### config.mk
export PLATFORM = asap7
export DESIGN_NAME = banco_registros_wb
export DESIGN_NICKNAME = d
export VERILOG_FILES = /design/src/rtl/banco_registros_wb.sv
export SDC_FILE = /design/constraint.sdc
export NUM_CORES = 2
export LEC_CHECK = 0
export ABC_AREA = 1
export BUFFER_PORTS_ARGS = -buffer_cell BUFx4_ASAP7_75t_R
export CAP_MARGIN = 20
export CORE_UTILIZATION = 60
export CORNER = TC
export DETAILED_ROUTE_END_ITERATION = 12
export PLACE_DENSITY = 0.79
export SYNTH_ARGS = -nofsm -noshare
export SYNTH_HDL_FRONTEND = slang
export SYNTH_SLANG_ARGS = --single-unit
### constraint.sdc
# times in ps, capacitances in fF
create_clock -name clk -period 370 [get_ports clk]
set_input_delay 55.5 -clock clk [delete_from_list [all_inputs] [get_ports clk]]
set_output_delay 55.5 -clock clk [all_outputs]
set_load 2 [all_outputs]
### src/rtl/banco_registros_wb.sv
// Write-back latch and 32-entry register file with two forwarding read ports.
// Register 0 reads as zero; committed writes are counted for debug/DMA status.
module banco_registros_wb #(
  parameter int unsigned DATA_W = 32,
  parameter int unsigned ADDR_W = 5,
  parameter int unsigned CNT_W  = 16
) (
  input  logic              clk,
  input  logic              rst_n,
  input  logic [ADDR_W-1:0] dir_wr,
  input  logic [DATA_W-1:0] dato_wr,
  input  logic              reg_write,
  input  logic              stall,
  input  logic              flush,
  input  logic [ADDR_W-1:0] rs,
  input  logic [ADDR_W-1:0] rt,
  output logic [DATA_W-1:0] dato_rs,
  output logic [DATA_W-1:0] dato_rt,
  output logic              wb_pendiente,
  output logic [CNT_W-1:0]  num_escrituras
);

  localparam int unsigned     DEPTH = 2**ADDR_W;
  localparam logic [CNT_W-1:0] UNO  = 1;

  logic [DATA_W-1:0] regs [0:DEPTH-1];
  logic              wb_we;
  logic [ADDR_W-1:0] wb_dir;
  logic [DATA_W-1:0] wb_dato;
  logic [CNT_W-1:0]  cnt;
  logic              commit;

  // flush squashes both the write already latched and the one being captured
  assign commit = wb_we & ~flush;

  always_ff @(posedge clk or negedge rst_n) begin
    if (!rst_n) begin
      wb_we   <= 1'b0;
      wb_dir  <= '0;
      wb_dato <= '0;
    end else if (flush || stall) begin
      wb_we   <= 1'b0;
      wb_dir  <= '0;
      wb_dato <= '0;
    end else begin
      wb_we   <= reg_write && (dir_wr != '0);
      wb_dir  <= dir_wr;
      wb_dato <= dato_wr;
    end
  end

  always_ff @(posedge clk or negedge rst_n) begin
    if (!rst_n) begin
      for (int unsigned i = 0; i < DEPTH; i++) begin
        regs[i] <= '0;
      end
    end else if (commit) begin
      regs[wb_dir] <= wb_dato;
    end
  end

  always_ff @(posedge clk or negedge rst_n) begin
    if (!rst_n) begin
      cnt <= '0;
    end else if (commit) begin
      cnt <= cnt + UNO;
    end
  end

  always_comb begin
    dato_rs = regs[rs];
    if (rs == '0) begin
      dato_rs = '0;
    end else if (wb_we && (wb_dir == rs)) begin
      dato_rs = wb_dato;
    end
  end

  always_comb begin
    dato_rt = regs[rt];
    if (rt == '0) begin
      dato_rt = '0;
    end else if (wb_we && (wb_dir == rt)) begin
      dato_rt = wb_dato;
    end
  end

  assign wb_pendiente   = wb_we;
  assign num_escrituras = cnt;

endmodule
### asap7_excerpts/config.mk
# From asap7/config.mk (excerpt)
# A value set with ?= is a default, which the design's own settings replace.
export DONT_USE_CELLS          = *x1p*_ASAP7* *xp*_ASAP7*
export DONT_USE_CELLS          += SDF* ICG*
export IO_PLACER_H             ?= M4
export IO_PLACER_V             ?= M5
export MIN_ROUTING_LAYER       ?= M2
export MIN_CLK_ROUTING_LAYER   ?= M4
export MAX_ROUTING_LAYER       ?= M7
### asap7_excerpts/tech.lef
# From asap7/lef/asap7_tech_1x_201209.lef (excerpt)
LAYER M1
  TYPE ROUTING ;
  DIRECTION VERTICAL ;
  PITCH 0.036 ;
  WIDTH 0.018 ;
END M1
LAYER M2
  TYPE ROUTING ;
  DIRECTION HORIZONTAL ;
  WIDTH 0.018 ;
  PITCH 0.045 0.036 ;
END M2
LAYER M3
  TYPE ROUTING ;
  DIRECTION VERTICAL ;
  PITCH 0.036 ;
  WIDTH 0.018 ;
END M3
LAYER M4
  TYPE ROUTING ;
  DIRECTION HORIZONTAL ;
  PITCH 0.048 ;
  WIDTH 0.024 ;
END M4
LAYER M5
  TYPE ROUTING ;
  DIRECTION VERTICAL ;
  PITCH 0.048 ;
  WIDTH 0.024 ;
END M5
LAYER M6
  TYPE ROUTING ;
  DIRECTION HORIZONTAL ;
  PITCH 0.064 ;
  WIDTH 0.032 ;
END M6
LAYER M7
  TYPE ROUTING ;
  DIRECTION VERTICAL ;
  PITCH 0.064 ;
  WIDTH 0.032 ;
  TYPE ROUTING ;
  DIRECTION VERTICAL ;
END M7
# From asap7/lef/asap7sc7p5t_28_R_1x_220121a.lef (excerpt)
SITE asap7sc7p5t
  CLASS CORE ;
  SIZE 0.054 BY 0.270 ;
END asap7sc7p5t
### asap7_excerpts/setRC.tcl
# From asap7/setRC.tcl (excerpt)
# Resistance in kohm and capacitance in fF, per um of wire. Final timing uses extracted values instead.
set_layer_rc -layer M2 -resistance 4.62311E-02 -capacitance 1.84542E-01
set_layer_rc -layer M3 -resistance 3.63251E-02 -capacitance 1.53955E-01
set_layer_rc -layer M4 -resistance 2.03083E-02 -capacitance 1.89434E-01
set_layer_rc -layer M5 -resistance 1.93005E-02 -capacitance 1.71593E-01
set_layer_rc -layer M6 -resistance 1.18619E-02 -capacitance 1.76146E-01
set_layer_rc -layer M7 -resistance 1.25311E-02 -capacitance 1.47030E-01
set_wire_rc -signal -resistance 3.23151E-02 -capacitance 1.73323E-01
set_wire_rc -clock -resistance 5.13971E-02 -capacitance 1.44549E-01
### asap7_excerpts/cells.lib
/* Parts of the Liberty data used for synthesis and timing (excerpt, values as in the source). It
   holds, for a selection of cell families, the type with the most instances after synthesis. Some
   cells of the worst setup path after layout are included. Delay tables are given for some arcs of
   that path, cut to the rows and columns near its slews and loads. Of an arc's conditions, only
   those that set its delay on the path are kept. The other tables are samples, cut to their first
   index points. All files have the units and conditions of the first. Everything else is left out.
   */
/* asap7/lib/NLDM/asap7sc7p5t_AO_RVT_TT_nldm_211120.lib.gz */
library (asap7sc7p5t_AO_RVT_TT_nldm_211120) {
  delay_model : table_lookup;
  capacitive_load_unit (1,ff);
  leakage_power_unit : "1pW";
  time_unit : "1ps";
  voltage_unit : "1V";
  input_threshold_pct_fall : 50;
  input_threshold_pct_rise : 50;
  nom_temperature : 25;
  nom_voltage : 0.7;
  output_threshold_pct_fall : 50;
  output_threshold_pct_rise : 50;
  slew_lower_threshold_pct_fall : 10;
  slew_lower_threshold_pct_rise : 10;
  slew_upper_threshold_pct_fall : 90;
  slew_upper_threshold_pct_rise : 90;
  operating_conditions (PVT_0P7V_25C) {
    process : 1;
    temperature : 25;
    voltage : 0.7;
  }
  lu_table_template (delay_template_7x7_x1) {
    variable_1 : input_net_transition;
    variable_2 : total_output_net_capacitance;
  }
  cell (AO21x1_ASAP7_75t_R) {
    area : 0.08748;
    leakage_power () {
      value : 121.333;
    }
    pin (Y) {
      direction : output;
      function : "(A1 * A2) + (B)";
    }
    pin (A1) {
      direction : input;
      capacitance : 0.556025;
    }
    pin (A2) {
      direction : input;
      capacitance : 0.57002;
    }
    pin (B) {
      direction : input;
      capacitance : 0.570737;
    }
  }
  cell (AOI21x1_ASAP7_75t_R) {
    area : 0.11664;
    pin (Y) {
      direction : output;
      function : "(!A1 * !B) + (!A2 * !B)";
      timing () {
        related_pin : "A1";
        timing_sense : negative_unate;
        timing_type : combinational;
        cell_rise (delay_template_7x7_x1) {
          index_1 ("10, 20, 40");
          index_2 ("2.88, 5.76");
          values ( \
            "19.7324, 31.0021", \
            "22.2574, 33.635", \
            "27.066, 38.7575" \
          );
        }
      }
    }
    pin (A1) {
      direction : input;
      capacitance : 1.11252;
    }
    pin (A2) {
      direction : input;
      capacitance : 0.963289;
    }
    pin (B) {
      direction : input;
      capacitance : 1.13437;
    }
  }
}
/* asap7/lib/NLDM/asap7sc7p5t_INVBUF_RVT_TT_nldm_220122.lib.gz */
library (asap7sc7p5t_INVBUF_RVT_TT_nldm_211120) {
  lu_table_template (delay_template_7x7_x1) {
    variable_1 : input_net_transition;
    variable_2 : total_output_net_capacitance;
  }
  cell (BUFx4f_ASAP7_75t_R) {
    area : 0.11664;
    pin (Y) {
      direction : output;
      function : "A";
      timing () {
        related_pin : "A";
        timing_sense : positive_unate;
        timing_type : combinational;
        cell_rise (delay_template_7x7_x1) {
          index_1 ("20, 40");
          index_2 ("2.88, 5.76, 11.52");
          values ( \
            "21.4466, 24.7324, 30.7449", \
            "26.5543, 29.9432, 36.0322" \
          );
        }
      }
    }
    pin (A) {
      direction : input;
      capacitance : 1.00419;
    }
  }
  cell (INVx3_ASAP7_75t_R) {
    area : 0.0729;
    pin (Y) {
      direction : output;
      function : "!A";
      timing () {
        related_pin : "A";
        timing_sense : negative_unate;
        timing_type : combinational;
        cell_rise (delay_template_7x7_x1) {
          index_1 ("10, 20, 40");
          index_2 ("11.52, 23.04");
          values ( \
            "20.9663, 36.239", \
            "24.6852, 39.9343", \
            "32.3012, 47.6313" \
          );
        }
      }
    }
    pin (A) {
      direction : input;
      capacitance : 1.76686;
    }
  }
}
/* asap7/lib/NLDM/asap7sc7p5t_SEQ_RVT_TT_nldm_220123.lib */
library (asap7sc7p5t_SEQ_RVT_TT_nldm_220123) {
  lu_table_template (delay_template_7x7) {
    variable_1 : input_net_transition;
    variable_2 : total_output_net_capacitance;
  }
  power_lut_template (passive_power_template_7x1) {
    variable_1 : input_transition_time;
  }
  cell (DFFASRHQNx1_ASAP7_75t_R) {
    area : 0.37908;
    leakage_power () {
      value : 288.555;
    }
    pin (QN) {
      direction : output;
      function : "IQN";
      timing () {
        related_pin : "CLK";
        timing_sense : non_unate;
        timing_type : rising_edge;
        cell_fall (delay_template_7x7) {
          index_1 ("5, 10, 20");
          index_2 ("0.72, 1.44");
          values ( \
            "52.3163, 58.133", \
            "54.0278, 59.8579", \
            "57.3852, 63.2169" \
          );
        }
      }
    }
    pin (CLK) {
      direction : input;
      capacitance : 0.462899;
      internal_power () {
        when : "(!D * !RESETN * !SETN * !QN)";
        rise_power (passive_power_template_7x1) {
          index_1 ("5, 10, 20");
          values ( \
            "0.267014, 0.264108, 0.259228" \
          );
        }
      }
    }
    pin (D) {
      direction : input;
      capacitance : 0.561679;
    }
    pin (RESETN) {
      direction : input;
      capacitance : 0.73979;
    }
    pin (SETN) {
      direction : input;
      capacitance : 1.07945;
    }
    ff (IQN,IQNN) {
      clear : "!SETN";
      clocked_on : "CLK";
      next_state : "!D";
      preset : "!RESETN";
    }
  }
}
/* asap7/lib/NLDM/asap7sc7p5t_SIMPLE_RVT_TT_nldm_211120.lib.gz */
library (asap7sc7p5t_SIMPLE_RVT_TT_nldm_211120) {
  lu_table_template (delay_template_7x7_x1) {
    variable_1 : input_net_transition;
    variable_2 : total_output_net_capacitance;
  }
  cell (AND3x1_ASAP7_75t_R) {
    area : 0.08748;
    pin (Y) {
      direction : output;
      function : "(A * B * C)";
      timing () {
        related_pin : "A";
        timing_sense : positive_unate;
        timing_type : combinational;
        cell_rise (delay_template_7x7_x1) {
          index_1 ("10, 20");
          index_2 ("0.72, 1.44, 2.88");
          values ( \
            "23.199, 27.0287, 33.423", \
            "26.0651, 29.7847, 36.242" \
          );
        }
      }
    }
    pin (A) {
      direction : input;
      capacitance : 0.589755;
    }
    pin (B) {
      direction : input;
      capacitance : 0.553015;
    }
    pin (C) {
      direction : input;
      capacitance : 0.55229;
    }
  }
  cell (NAND2x1_ASAP7_75t_R) {
    area : 0.08748;
    pin (Y) {
      direction : output;
      function : "(!A) + (!B)";
      timing () {
        related_pin : "A";
        timing_sense : negative_unate;
        timing_type : combinational;
        cell_fall (delay_template_7x7_x1) {
          index_1 ("10, 20");
          index_2 ("2.88, 5.76, 11.52");
          values ( \
            "15.108, 23.3538, 39.8414", \
            "17.5877, 25.8649, 42.3261" \
          );
        }
      }
    }
    pin (A) {
      direction : input;
      capacitance : 0.990183;
    }
    pin (B) {
      direction : input;
      capacitance : 0.990331;
    }
  }
  cell (NOR2x1_ASAP7_75t_R) {
    area : 0.08748;
    leakage_power () {
      value : 82.0628;
    }
    pin (Y) {
      direction : output;
      function : "(!A * !B)";
    }
    pin (A) {
      direction : input;
      capacitance : 1.00136;
    }
    pin (B) {
      direction : input;
      capacitance : 1.01718;
    }
  }
  cell (XOR2x2_ASAP7_75t_R) {
    area : 0.16038;
    pin (Y) {
      direction : output;
      function : "(A * !B) + (!A * B)";
      timing () {
        related_pin : "A";
        timing_sense : negative_unate;
        timing_type : combinational;
        when : "B";
        cell_rise (delay_template_7x7_x1) {
          index_1 ("10, 20");
          index_2 ("1.44, 2.88");
          values ( \
            "33.7981, 37.603", \
            "37.0541, 40.8184" \
          );
        }
      }
    }
    pin (A) {
      direction : input;
      capacitance : 0.920837;
    }
    pin (B) {
      direction : input;
      capacitance : 0.972031;
    }
  }
}
The excerpt's cells in the synthesized netlist

Cells by type:

| cell type        | number | area (um^2) |
|---|---|---|
| AO21x1           | 1531   | 133.932 |
| NOR2x1           | 1333   | 116.611 |
| DFFASRHQNx1      | 1078   | 408.648 |
| AOI21x1          | 1056   | 123.172 |
| NAND2x1          | 584    | 51.088 |
| AND3x1           | 66     | 5.774 |
| XOR2x2           | 23     | 3.689 |
| BUFx4f           | 9      | 1.050 |
| INVx3            | 3      | 0.219 |
| other types (25) | 2155   | 210.112 |
| all cells        | 7838   | 1054.294 |

Cell delays on the worst setup path of the routed design

With extracted wires. A load is pins plus wire; the timer also models wire resistance, so a delay can differ from the table's value at that load.

Path type: reg2out
Launch clock arrival: 121.2 ps

Arc by arc:

| cell type   | timing arc | edge in and out | wire delay to the input (ps) | input slew (ps) | fanout | load (fF) | arc delay (ps) |
|---|---|---|---|---|---|---|---|
| DFFASRHQNx1 | CLK -> QN  | rise -> fall    | 0.0                          | 16.3            | 1      | 1.27      | 60.6 |
| BUFx6f      | A -> Y     | fall -> fall    | 0.1                          | 26.0            | 3      | 7.25      | 24.8 |
| XOR2x2      | A -> Y     | fall -> rise    | 3.7                          | 18.6            | 1      | 1.05      | 35.6 |
| AND3x1      | A -> Y     | rise -> rise    | 0.1                          | 11.5            | 1      | 1.47      | 27.5 |
| NAND2x1     | A -> Y     | rise -> fall    | 0.2                          | 19.9            | 2      | 3.73      | 19.6 |
| INVx3       | A -> Y     | fall -> rise    | 0.7                          | 28.7            | 4      | 12.52     | 28.8 |
| BUFx12f     | A -> Y     | rise -> rise    | 0.6                          | 43.3            | 6      | 15.89     | 25.9 |
| AOI21x1     | B -> Y     | rise -> fall    | 12.5                         | 43.3            | 1      | 1.62      | 18.8 |
| AOI21x1     | A1 -> Y    | fall -> rise    | 0.3                          | 21.1            | 1      | 3.33      | 23.8 |
| BUFx4f      | A -> Y     | rise -> rise    | 1.3                          | 38.1            | 1      | 2.21      | 25.2 |

Arrival: 431.6 ps
Data required time: 314.5 ps
Path slack: -117.1 ps

==> impl_metrics.tcl <==
set metrics [dict create \
    outcome "finished, violations left" \
    violations "setup timing" \
    gp_congestion 0.621 \
    timing.setup.tns_ps -6773 \
    total_power_mw 7.96 \
    end_kind "primary output" \
    timing.final.crit_share_pct 132 \
    ant_diodes 0 \
    first_pass_grt_wire_length_mm 44.7 \
    dp_hpwl_mm 20.1 \
    timing.fmax_mhz 2050 \
    drive_above_1_share_pct 15.0 \
    layout.cells.most_common_list "AO21x1_ASAP7_75t_R, NOR2x1_ASAP7_75t_R, DFFASRHQNx1_ASAP7_75t_R, TIEHIx1_ASAP7_75t_R, AOI21x1_ASAP7_75t_R" \
    vias_per_cell 8.68 \
    vdd_ir_drop_max_mv 5.04 \
    clk_path_buf_depth 3 \
    synth_sequential_area_ratio_pct 38.8 \
    final_instance_area_um2 1170 \
    grt_start_max_net_pins 109 \
    cts_tree "done" \
    floorplan.rows 154 \
    hold_viol_final 0 \
    setup.worst_path.class "register to primary output" \
    final.min_clock_period_ps 487 \
    post_detailed_routing_wire_length_mm 31.0 \
    syn_area_um2 1050 \
    design.core.area_um2 1740 \
    fin_nets 9064 \
    worst_slew_pin_slew_ps 313 \
    yosys.area_share.simple_pct 19.5 \
    layout-area-overhead-vs-synth_pct 10.6 \
    drt-pass1-iter-count 4 \
    place.port_buffers 132 \
    wl_per_cell_um 3.28 \
    synth_comb_area_leader "compound AO/OA/AOI/OAI gates" \
    setup_viol 64 \
    wire_length_on_m4_mm 6.05 \
    cts_sinks 1078 \
    worstSkewPairLatency_ps 124 \
    power_density_nw_per_um2 6830 \
    synth_compound_gate_area_share_pct 33.9 \
    finish.utilization_pct 67.0 \
    io-pin-count 133 \
    route.top_layer_used "M7" \
    power.static_leakage_nw 773 \
    drt_iter0_drc 2234 \
    yosys.cell_types.count 34 \
    synth-warning-count 1 \
    postSynthCellCount 7838 \
    floorplan.die_area_um2 1930 \
    cts.htree.levels 2 \
    critPathMaxFanout 6 \
    fin_ws_ps -117 \
    post_synth.cell_area_avg_um2 0.135 \
    detailroute.wirelength.m3_mm 15.4 \
    cts_root_buffer "BUFx8_ASAP7_75t_R" \
    dr_total_vias 82000 \
    grt_overflow 0 \
    die_outline_height_um 43.9 \
    synth_adder_area_share_pct 0 \
    hold_path.class "input port to register" \
    postPlaceCellArea_um2 1120 \
    route.antenna.remaining_nets 0 \
    cts.reportedPaths.clkPinSlew_ps 18 \
    cts_inserted_buffers 60 \
    unrepaired_setup_endpoints_after_global_routing "yes" \
    pre_cts_setup_slack_ps -20.5 \
    critical_path_arrival_ps 432 \
    fin_skew_ps 14.9 \
    post_synth_xor_area_fraction_pct 0.350 \
    maxCapViolations 0 \
    cp-start-kind "register" \
    first_global_vias 71100 \
    floorplan.initialDensity_pct 60.6 \
    worst_max_slew_margin_expressed_relative_to_the_limit_pct 2.18 \
    synth-seq-cells 1078 \
    route.detailed.drc 0 \
    grt_util_all_layers_pct 18.8 \
    required_ps 315 \
    wirelength_m2_mm 8.52 \
    final-max-slew-violation-count 0 \
    floorplan.die.width_um 43.9 \
    most_common_library_cell_in_the_layout_ignoring_fill_and_taps "AO21x1_ASAP7_75t_R" \
]
==> logic make-up after synthesis <==
group / count (synthesis)
simple gates: 2319
other cells: 1
buf+inv: 1024
compound gates: 3393
xor+xnor: 23
flops: 1078
==> power by group <==
group          internal [mW]  total (mW)  switching (mW)
Combinational          0.873        2.08            1.21
Sequential              2.97        3.26           0.287
Clock                   1.32        2.62            1.30
Total                   5.16        7.96            2.80
==> per-stage QoR <==
step / instances / hold WS [ps]
2_1_floorplan: 8915 / 34.3
4_1_cts: 9433 / 0.621
3_3_place_gp: 9164 / 62.7
3_5_place_dp: 9164 / 62.1
6_report: 9449 / 11.8
5_1_grt: 9449 / 2.66
==> layout make-up <==
cell class	instances	area, um^2
multi-input cells	5735	567
flip-flops and latches	1078	409
clock inverters	25	2.55
inverters	273	12.9
well taps	386	11.3
clock buffers	88	22.7
repair buffers	786	94.0
fillers	8709	574
tie cells	1078	47.2
==> state kept, by name (all words and copies together), names as in the netlist <==
signal,flops
num_escrituras,16
regs,1024
wb_dir,5
wb_dato,32
wb_pendiente,1
==> worst max-delay path, cell delays in order, from the launching register on <==
cell	delay, ps
DFFASRHQNx1_ASAP7_75t_R	61
BUFx6f_ASAP7_75t_R	25
XOR2x2_ASAP7_75t_R	36
AND3x1_ASAP7_75t_R	28
NAND2x1_ASAP7_75t_R	20
INVx3_ASAP7_75t_R	29
BUFx12f_ASAP7_75t_R	26
AOI21x1_ASAP7_75t_R	19
AOI21x1_ASAP7_75t_R	24
BUFx4f_ASAP7_75t_R	25
==> timing repair <==
action,CTS,global route
pin swaps,30,28
setup buffers,17,12
endpoints found under the setup margin,64,74
hold buffers,139,1
cloned,3,3
endpoints found under the hold margin,548,1
gates resized for setup,93,27
==> synth_stat cells <==
library cell,number,area [um^2]
BUFx2_ASAP7_75t_R,405,29.5
AND5x1_ASAP7_75t_R,1,0.117
OAI21x1_ASAP7_75t_R,533,62.2
BUFx5_ASAP7_75t_R,17,1.98
INVx1_ASAP7_75t_R,262,11.5
NAND2x1_ASAP7_75t_R,584,51.1
OAI22x1_ASAP7_75t_R,72,10.5
OR3x1_ASAP7_75t_R,12,1.05
BUFx4_ASAP7_75t_R,30,3.06
OR5x1_ASAP7_75t_R,1,0.117
AOI22x1_ASAP7_75t_R,16,2.33
AND2x2_ASAP7_75t_R,272,23.8
BUFx6f_ASAP7_75t_R,104,15.2
BUFx3_ASAP7_75t_R,186,16.3
AOI211x1_ASAP7_75t_R,52,9.10
INVx3_ASAP7_75t_R,3,0.219
NAND3x1_ASAP7_75t_R,3,0.481
INVx2_ASAP7_75t_R,8,0.467
NOR2x2_ASAP7_75t_R,34,4.96
BUFx4f_ASAP7_75t_R,9,1.05
NOR3x1_ASAP7_75t_R,4,0.642
OR2x2_ASAP7_75t_R,7,0.612
NAND2x2_ASAP7_75t_R,1,0.146
OA21x2_ASAP7_75t_R,105,10.7
XOR2x2_ASAP7_75t_R,23,3.69
AOI221x1_ASAP7_75t_R,24,4.90
NOR2x1_ASAP7_75t_R,1333,117
AND3x1_ASAP7_75t_R,66,5.77
AOI21x1_ASAP7_75t_R,1056,123
AO21x2_ASAP7_75t_R,4,0.408
AO21x1_ASAP7_75t_R,1531,134
TIEHIx1_ASAP7_75t_R,1,0.0437
OR4x1_ASAP7_75t_R,1,0.102
DFFASRHQNx1_ASAP7_75t_R,1078,409
==> path summary, 6_finish.rpt <==
path                                     from            endpoint  slack [ps]  cells past startpoint
min reg2reg                num_escrituras[11]  num_escrituras[11]          63                      1
min                               dato_wr[14]         wb_dato[14]          12                      5
min in group asynchronous               rst_n          regs[1022]          19                      5
max reg2reg                      wb_pendiente            regs[94]           7                      9
max in group asynchronous               rst_n           regs[257]         151                      6
max                                 wb_dir[0]         dato_rt[25]        -117                      9
==> routing by layer <==
layer | track usage, % | up-vias
M6 | 0.0412 | 2
M5 | 4.12 | 27
M3 | 38.8 | 8504
M7 | 0.0598 | -
M4 | 6.34 | 712
M2 | 42.8 | 45300
M1 | - | 27500
Note: power is estimated with default switching activity, not from simulation.
